[config.mk]
export PLATFORM = asap7
export DESIGN_NAME = uart_rx_axis
export DESIGN_NICKNAME = d
export VERILOG_FILES = /design/src/rtl/uart_pkg.sv /design/src/rtl/sync_2ff.sv /design/src/rtl/uart_rx_axis.sv
export SDC_FILE = /design/constraint.sdc
export NUM_CORES = 1
export LEC_CHECK = 0
export BUFFER_PORTS_ARGS = -buffer_cell BUFx4_ASAP7_75t_R
export CELL_PAD_IN_SITES_DETAIL_PLACEMENT = 0
export CELL_PAD_IN_SITES_GLOBAL_PLACEMENT = 2
export CORE_ASPECT_RATIO = 1.25
export CORE_UTILIZATION = 42
export CORNER = TC
export CTS_BUF_LIST = BUFx16f_ASAP7_75t_R
export CTS_CLUSTER_DIAMETER = 20
export DETAILED_ROUTE_END_ITERATION = 16
export PLACE_DENSITY_LB_ADDON = 0.1
export SLEW_MARGIN = 20
export SYNTH_ARGS = -nofsm -noshare
export SYNTH_HDL_FRONTEND = slang
export SYNTH_SLANG_ARGS = --single-unit
[constraint.sdc]
# times in ps, capacitances in fF
create_clock -name aclk -period 690 [get_ports aclk]
set_input_delay 103.5 -clock aclk [delete_from_list [all_inputs] [get_ports aclk]]
set_output_delay 103.5 -clock aclk [all_outputs]
set_load 0.5 [all_outputs]
[src/rtl/uart_pkg.sv]
// uart_pkg: shared receiver FSM encoding and framing constants
package uart_pkg;
  typedef enum logic [2:0] {IDLE, START, DATA, STOP, BREAK} uart_state_t;
  localparam int DATA_BITS = 8;
  localparam int MIN_CLKS_PER_BIT = 4;
endpackage

[src/rtl/sync_2ff.sv]
// sync_2ff: two-flop synchronizer with parameterizable reset value
module sync_2ff #(
  parameter logic RST_VAL = 1'b1
) (
  input  logic clk,
  input  logic rst,
  input  logic d,
  output logic q
);
  logic meta;
  always_ff @(posedge clk)
    if (rst) {q, meta} <= {2{RST_VAL}};
    else {q, meta} <= {meta, d};
endmodule

[src/rtl/uart_rx_axis.sv]
// uart_rx_axis: 8N1 UART receiver emitting each byte as a single-beat stream transfer
module uart_rx_axis
  import uart_pkg::*;
#(
  parameter int CLKS_PER_BIT = 16
) (
  input  logic                 aclk,
  input  logic                 areset,
  input  logic                 rx,
  output logic                 m_axis_tvalid,
  output logic [DATA_BITS-1:0] m_axis_tdata,
  output logic                 frame_error,
  output logic                 busy
);
  localparam int HALF = CLKS_PER_BIT / 2;
  localparam int CW = $clog2(CLKS_PER_BIT);
  if (CLKS_PER_BIT < MIN_CLKS_PER_BIT || CLKS_PER_BIT % 2 != 0) begin : g_bad_cfg
    $error("CLKS_PER_BIT must be even and >= %0d", MIN_CLKS_PER_BIT);
  end
  logic rx_s;
  uart_state_t state, state_n;
  logic [CW-1:0] cnt, cnt_n;
  logic [2:0] idx, idx_n;
  logic [DATA_BITS-1:0] sh, sh_n, td_n;
  logic tv_n, fe_n;
  sync_2ff #(.RST_VAL(1'b1)) u_sync (.clk(aclk), .rst(areset), .d(rx), .q(rx_s));
  always_ff @(posedge aclk)
    if (areset) begin
      state <= IDLE;
      cnt <= '0;
      idx <= '0;
      sh <= '0;
      m_axis_tdata <= '0;
      m_axis_tvalid <= 1'b0;
      frame_error <= 1'b0;
    end else begin
      state <= state_n;
      cnt <= cnt_n;
      idx <= idx_n;
      sh <= sh_n;
      m_axis_tdata <= td_n;
      m_axis_tvalid <= tv_n;
      frame_error <= fe_n;
    end
  always_comb begin
    state_n = state;
    cnt_n = cnt + 1'b1;
    idx_n = idx;
    sh_n = sh;
    td_n = m_axis_tdata;
    tv_n = 1'b0;
    fe_n = 1'b0;
    case (state)
      IDLE: begin
        cnt_n = '0;
        state_n = rx_s ? IDLE : START;
      end
      START:
        if (cnt == CW'(HALF - 1)) begin
          cnt_n = '0;
          idx_n = '0;
          state_n = rx_s ? IDLE : DATA;
        end
      DATA:
        if (cnt == CW'(CLKS_PER_BIT - 1)) begin
          cnt_n = '0;
          sh_n = {rx_s, sh[DATA_BITS-1:1]};
          idx_n = idx + 1'b1;
          state_n = (idx == 3'(DATA_BITS - 1)) ? STOP : DATA;
        end
      STOP:
        if (cnt == CW'(CLKS_PER_BIT - 1)) begin
          cnt_n = '0;
          tv_n = rx_s;
          fe_n = !rx_s;
          td_n = rx_s ? sh : m_axis_tdata;
          state_n = rx_s ? IDLE : BREAK;
        end
      BREAK: begin
        cnt_n = '0;
        state_n = rx_s ? IDLE : BREAK;
      end
      default: begin
        cnt_n = '0;
        state_n = IDLE;
      end
    endcase
  end
  assign busy = (state != IDLE);
endmodule

==> results of run 1 <==
==> placed cells by master (no fill, tap or decap) <==
| cell | count |
|---|---|
| AND2x2 | 6 |
| AND3x1 | 6 |
| AND4x1 | 2 |
| AND4x2 | 1 |
| AND5x1 | 1 |
| AO21x1 | 3 |
| AO31x2 | 1 |
| AO32x1 | 2 |
| AO33x2 | 1 |
| AOI21x1 | 1 |
| BUFx16f | 5 |
| BUFx4 | 13 |
| DFFHQNx1 | 30 |
| INVx1 | 28 |
| INVx2 | 2 |
| NAND2x1 | 18 |
| NOR2x1 | 6 |
| NOR3x1 | 1 |
| OA211x2 | 19 |
| OA21x2 | 4 |
| OAI21x1 | 2 |
| OR2x2 | 4 |
| OR3x1 | 4 |
| OR4x1 | 4 |
| OR4x2 | 2 |
| OR5x1 | 1 |
| XOR2x2 | 2 |
==> routing by layer <==
layer  GRT usage (%)  wire length, µm
M7                 0                0
M6                 0                0
M5              2.31               11
M4              2.26               18
M3              11.0              168
M2              10.7              129
==> cell type report <==
cell class,count,share of cell area [%]
clock buffers,5,6.67
clock inverters,3,0.667
inverters,27,4.92
multi-input cells,91,39.0
flip-flops and latches,30,36.4
well taps,56,6.80
repair buffers,13,5.52
==> power by group through the flow <==
stage,Clock (mW),Sequential (mW),Combinational [mW]
floorplan,0,0.0558,0.0104
global placement,0,0.0573,0.00970
detailed placement,0,0.0573,0.00972
CTS,0.0744,0.0562,0.00974
global route,0.0763,0.0563,0.0103
finish,0.0738,0.0562,0.00977
==> worst min path at each step <==
stage          slack (ps)        start  depth (start not counted)  endpoint
5_1_grt                49  u_sync.meta                          1  u_sync.q
4_1_cts                47  u_sync.meta                          1  u_sync.q
3_5_place_dp           47  u_sync.meta                          1  u_sync.q
3_3_place_gp           47  u_sync.meta                          1  u_sync.q
6_report               46  u_sync.meta                          1  u_sync.q
2_1_floorplan          46  u_sync.meta                          1  u_sync.q
==> sequential cells by signal, indices dropped and copies added (netlist names) <==
register       count
state              3
u_sync.meta        1
m_axis_tvalid      1
u_sync.q           1
idx                3
m_axis_tdata       8
sh                 8
cnt                4
frame_error        1
==> stage by stage <==
stage / hold slack (ps) / cells
global route: 48.9 / 225
detailed placement: 47.4 / 217
finish: 46.0 / 225
floorplan: 45.7 / 159
CTS: 47.0 / 225
global placement: 46.6 / 217
==> cell families after synthesis <==
group / Yosys count / synth area share (%)
simple gates: 56 / 25.3
flops: 30 / 42.5
buf+inv: 38 / 12.0
compound gates: 33 / 18.7
xor+xnor: 2 / 1.56
==> metrics.csv, run 1 <==
metric,value,unit
status,"finished, final reports clean",
netlist_top_cells_count,"30 x DFFHQNx1, 27 x INVx1, 19 x OA211x2, 18 x NAND2x1",
rsz0062_at_grt,false,
p_total,0.140,mW
setup_viol,0,
critPathLaunchType,flip-flop,
hold_class,reg2reg,
htreeDepth,2,
place_area,22.3,µm²
irDropWorstVdd,1.43,mV
netlist_area,20.6,µm²
synth_nets,162,
power_frac_clock,52.8,%
finalClockSkew,2.12,ps
grt_max_degree,25,
maxCapViolCount,0,
place_congestion,0.482,
fin_area,24.0,µm²
clk_latency,39,ps
drv_slew,0,
cts_made_buffers,5,
hold_viol_final,0,
clk_pin_slew,9,ps
cts-resized-gates,0,
worstPathRequired,723,ps
postCtsSetupRepairBufs,0,
path_class,reg2reg,
synth_area_leader_cell,DFFHQNx1,
critPathCaptureType,flip-flop,
cp-endpoint,m_axis_tdata[6],
synthesis.instances,159,
die_h,9.83,µm
routedWlPerCell,1.46,µm
cp_num_buf_inv,0,
powerDensity,5820,nW/µm²
reg2reg_depth,4,
yosys_register_bits,30,
cp_top_family,simple AND/OR/NAND/NOR gates,
fin_nets,171,
pin_count,14,
slowest_delay,96,ps
r2r-start,cnt[0],
cts_buffer_depth,2,
port-buffer-count,13,
firstDrtPassIters,3,
regArea,8.75,µm²
hpwl,226,µm
r2r_end,m_axis_tdata[6],
final.period_utilization,45.6,%
grt_pass1_wl,554,µm
r2r_setup_slack,376,ps
pwr-share-comb,7.0,%
yosysWarnings,1,
cts_tree,done,
maxSlewHeadroom,51.7,%
drc_errors,0,
switching_share,21.1,%
die_x,8.26,µm
fmax,3180,MHz
arrival,347,ps
cp.depth,4,
holdBufCountCts,0,
fill_cells,259,
synthTopCellsByArea,"DFFHQNx1 42%, OA211x2 11%, NAND2x1 7.6%, INVx1 5.7%, BUFx6f 2.8%",
crit_start,cnt[0],
cts_sinks,30,
grt_pass1_vias,1276,
synth_top_area_share,42.5,%
p_seq_share,40.2,%
critical-path-slowest-cell,OR5x1,
tightest_slew,155,ps
vias,1310,
diodes,0,
multi_input_area,9.37,µm²
core_area,46.9,µm²
ys_seq_area_share,42.5,%
yosysMostFrequentCell,DFFHQNx1,
layout-drive-gt1-share,35.5,%
p_int,0.110,mW
root_buffer,BUFx16f,
area_delta_synth_final,16.6,%
ant_nets,0,
grt_use_total,5.39,%
start_util,43.9,%
final_core_util,51.2,%
viasPerCell,5.82,
syn_avg_cell_area,0.130,µm²
synth_async_sr_flop_share,0,%
crit_fanout,15,
place_worst_setup_slack,379,ps
grt-ovfl-total,0,
power_leakage,23.8,nW
power.switching,0.0295,mW
synth_ff_type,DFFHQNx1,
cp_cell_sequence,"OR4x2, OR5x1, OR2x2, OA211x2",
ys_types,28,
timing.setup.tns,0,ps
die_area,81.2,µm²
setup_ws,376,ps
rows,28,
first_iter_violations,7,
finalWirelength,328,µm
fin_crit,314,ps
(Power assumes the default switching activity.)
==> run 2: changes to the inputs <==
--- a/config.mk
+++ b/config.mk
@@ -5,11 +5,12 @@
 export SDC_FILE = /design/constraint.sdc
 export NUM_CORES = 1
 export LEC_CHECK = 0
+export ABC_AREA = 1
 export BUFFER_PORTS_ARGS = -buffer_cell BUFx4_ASAP7_75t_R
 export CELL_PAD_IN_SITES_DETAIL_PLACEMENT = 0
 export CELL_PAD_IN_SITES_GLOBAL_PLACEMENT = 2
 export CORE_ASPECT_RATIO = 1.25
-export CORE_UTILIZATION = 42
+export CORE_UTILIZATION = 36
 export CORNER = TC
 export CTS_BUF_LIST = BUFx16f_ASAP7_75t_R
 export CTS_CLUSTER_DIAMETER = 20
==> constraint.sdc (replaced) <==
# times in ps, capacitances in fF
create_clock -name aclk -period 250 [get_ports aclk]
set_input_delay 37.5 -clock aclk [delete_from_list [all_inputs] [get_ports aclk]]
set_output_delay 37.5 -clock aclk [all_outputs]
set_load 0.5 [all_outputs]
==> run 2 against run 1 <==
Net effect:
- clock power rose to 2.8 times the previous value
- first-iteration DRC count rose by 86%
- flip-flop and latch count did not move
- final cell count rose by 18%
- clock skew rose by 0.21 ps
- total power rose to 2.8 times the previous value
- largest cell class unchanged
- register-to-register slack got worse by 360 ps
- maximum frequency rose by 36%
- die area rose by 25%
- via count rose by 7.4%
- non-clock buffer count rose by 7
==> metrics.csv, run 2 <==
metric,value,unit,change
grt_pass1_vias,1326,,+3.9%
fin_crit,231,ps,-83.1 ps
netlist_area,23.4,µm²,+13%
setup_ws,18.7,ps,-357 ps
final_core_util,44.4,%,-6.7 points
layout-drive-gt1-share,27.0,%,-8.5 points
dp.cells,258,,+19%
synth_area_leader_cell,DFFHQNx1,,
grt_use_total,4.75,%,-0.64 points
worstPathRequired,284,ps,-439 ps
hold_viol_final,0,,unchanged
syn_avg_cell_area,0.130,µm²,+0.71%
pin_count,14,,unchanged
fmax,4320,MHz,+36%
fin_nets,202,,+18%
hp-start,rx,,
synth_ff_type,DFFHQNx1,,
crit_top_cell,INVx1,,
cp_top_family,buffers and inverters,,
power.switching,0.0897,mW,+200%
rows,33,,+18%
cp_num_buf_inv,3,,+3
yosys_register_bits,30,,unchanged
die_x,9.20,µm,+11%
setup_viol,0,,unchanged
r2r-start,state[2],,
arrival,265,ps,-82 ps
synthTopCellsByArea,"DFFHQNx1 37%, NAND2x1 9.7%, NAND3x1 8.2%, AOI21x1 7.0%, OAI21x1 6.0%",,
drc_errors,0,,unchanged
drv_slew,0,,unchanged
crit_fanout,4,,-11
cts_made_buffers,5,,unchanged
htreeDepth,2,,unchanged
yosysMostFrequentCell,DFFHQNx1,,
postCtsSetupRepairBufs,0,,unchanged
ys_seq_area_share,37.5,%,-5.0 points
path_class,reg2reg,,
area_delta_synth_final,20.8,%,
maxCapViolCount,0,,unchanged
power_frac_clock,52.8,%,about the same
synthesis.instances,179,,+13%
holdBufCountCts,0,,unchanged
synth_top_area_share,37.5,%,-5.0 points
p_int,0.302,mW,+170%
hpwl,277,µm,+22%
die_h,11.0,µm,+12%
m4_usage,1.71,%,-0.55 points
viasPerCell,5.29,,-9.2%
port-buffer-count,13,,unchanged
core_area,63.5,µm²,+35%
place_area,26.4,µm²,+19%
yosysWarnings,1,,unchanged
synth_async_sr_flop_share,0,%,unchanged
powerDensity,13900,nW/µm²,+140%
whs,28.9,ps,-17.1 ps
cts-resized-gates,0,,unchanged
p_seq_share,38.4,%,-1.8 points
diodes,0,,unchanged
grt_pass1_wl,603,µm,+8.8%
ys_types,25,,-11%
reg_top3,"m_axis_tdata: 8 flops, sh: 8 flops, cnt: 4 flops",,
power_leakage,26.4,nW,+11%
irDropWorstVdd,4.57,mV,+220%
die_area,101,µm²,+25%
routedWlPerCell,1.35,µm,-7.7%
rsz0062_at_grt,false,,
mostFrequentLayoutCells,"30 x DFFHQNx1, 27 x INVx1, 26 x NAND2x1",,
slowest_delay,70,ps,-26 ps
use_m3,8.59,%,-2.4 points
finalNonFillerCells,266,,+18%
vias,1407,,+7.4%
finalClockSkew,2.33,ps,+0.208 ps
cp_cell_sequence,"BUFx3, NAND3x1, INVx1, NAND2x2, INVx1, OAI21x1, AOI21x1",,
pwr-share-comb,8.8,%,+1.8 points
maxSlewHeadroom,79.9,%,+28 points
cts_sinks,30,,unchanged
start_util,36.8,%,-7.1 points
cts_tree,done,,
first_iter_violations,13,,+6
firstDrtPassIters,2,,-1
critPathLaunchType,flip-flop,,
clk_latency,40,ps,about the same
clk_pin_slew,10,ps,about the same
final.period_utilization,92.5,%,+47 points
synth_nets,182,,+12%
status,"finished, final reports clean",,
layout_commonest_cell,DFFHQNx1,,
ant_nets,0,,unchanged
hold_class,in2reg,,
timing.setup.tns,0,ps,unchanged
critical-path-slowest-cell,DFFHQNx1,,
place_congestion,0.491,,+1.8%
root_buffer,BUFx16f,,
critPathCaptureType,flip-flop,,
grtUsagem2,11.1,%,+0.38 points
fin_area,28.2,µm²,+17%
grt_max_degree,16,,-36%
place_worst_setup_slack,17.5,ps,-362 ps
cts_buffer_depth,2,,unchanged
crit_start,state[2],,
busiest_layer,M2,,
grt-ovfl-total,0,,unchanged
tightest_slew,64.4,ps,-90.1 ps
switching_share,22.9,%,+1.8 points
p_total,0.391,mW,+180%
netlist_top_cells_count,"30 x DFFHQNx1, 27 x INVx1, 26 x NAND2x1, 14 x AOI21x1",,
finalWirelength,358,µm,+9.1%
run 2: metal layers:
metal	wire, µm	vias to the layer above
M7	0	-
M1	-	603
M2	161	751
M6	0	0
M3	164	43
M5	10	0
M4	22	10
run 2: cell type report:
class,instances,area [µm²]
sequential,30,8.75
inverter,32,1.53
fill,324,35.3
timing repair buffer,20,2.00
clock inverter,3,0.190
clock buffer,5,1.60
tap,66,1.92
multi-input combinational,110,12.2
run 2: cell families after synthesis:
family | share of synthesized area (%)
AND/OR/NAND/NOR | 35.6
buffers and inverters | 10.2
AO/OA/AOI/OAI | 16.1
flip-flops | 37.5
XOR/XNOR | 0.687
run 2: worst paths after layout:
path,endpoint,slack (ps),cells past startpoint
worst min-delay path,u_sync.meta,29,2
worst max-delay path,idx[2],19,7
worst max register to register,idx[2],19,7
worst min register to register,u_sync.q,48,1
run 2: power by group through the flow:
stage / combinational, mW / clock (mW) / sequential [mW]
after global placement: 0.0344 / 0 / 0.153
after global routing: 0.0366 / 0.215 / 0.150
after floorplan: 0.0260 / 0 / 0.155
final: 0.0345 / 0.207 / 0.150
after detailed placement: 0.0348 / 0 / 0.153
after CTS: 0.0350 / 0.209 / 0.150
run 2: worst register-to-register path: stages, from the launching register on:
cell,delay [ps]
DFFHQNx1,70
BUFx3,33
NAND3x1,22
INVx1,20
NAND2x2,22
INVx1,24
OAI21x1,22
AOI21x1,14
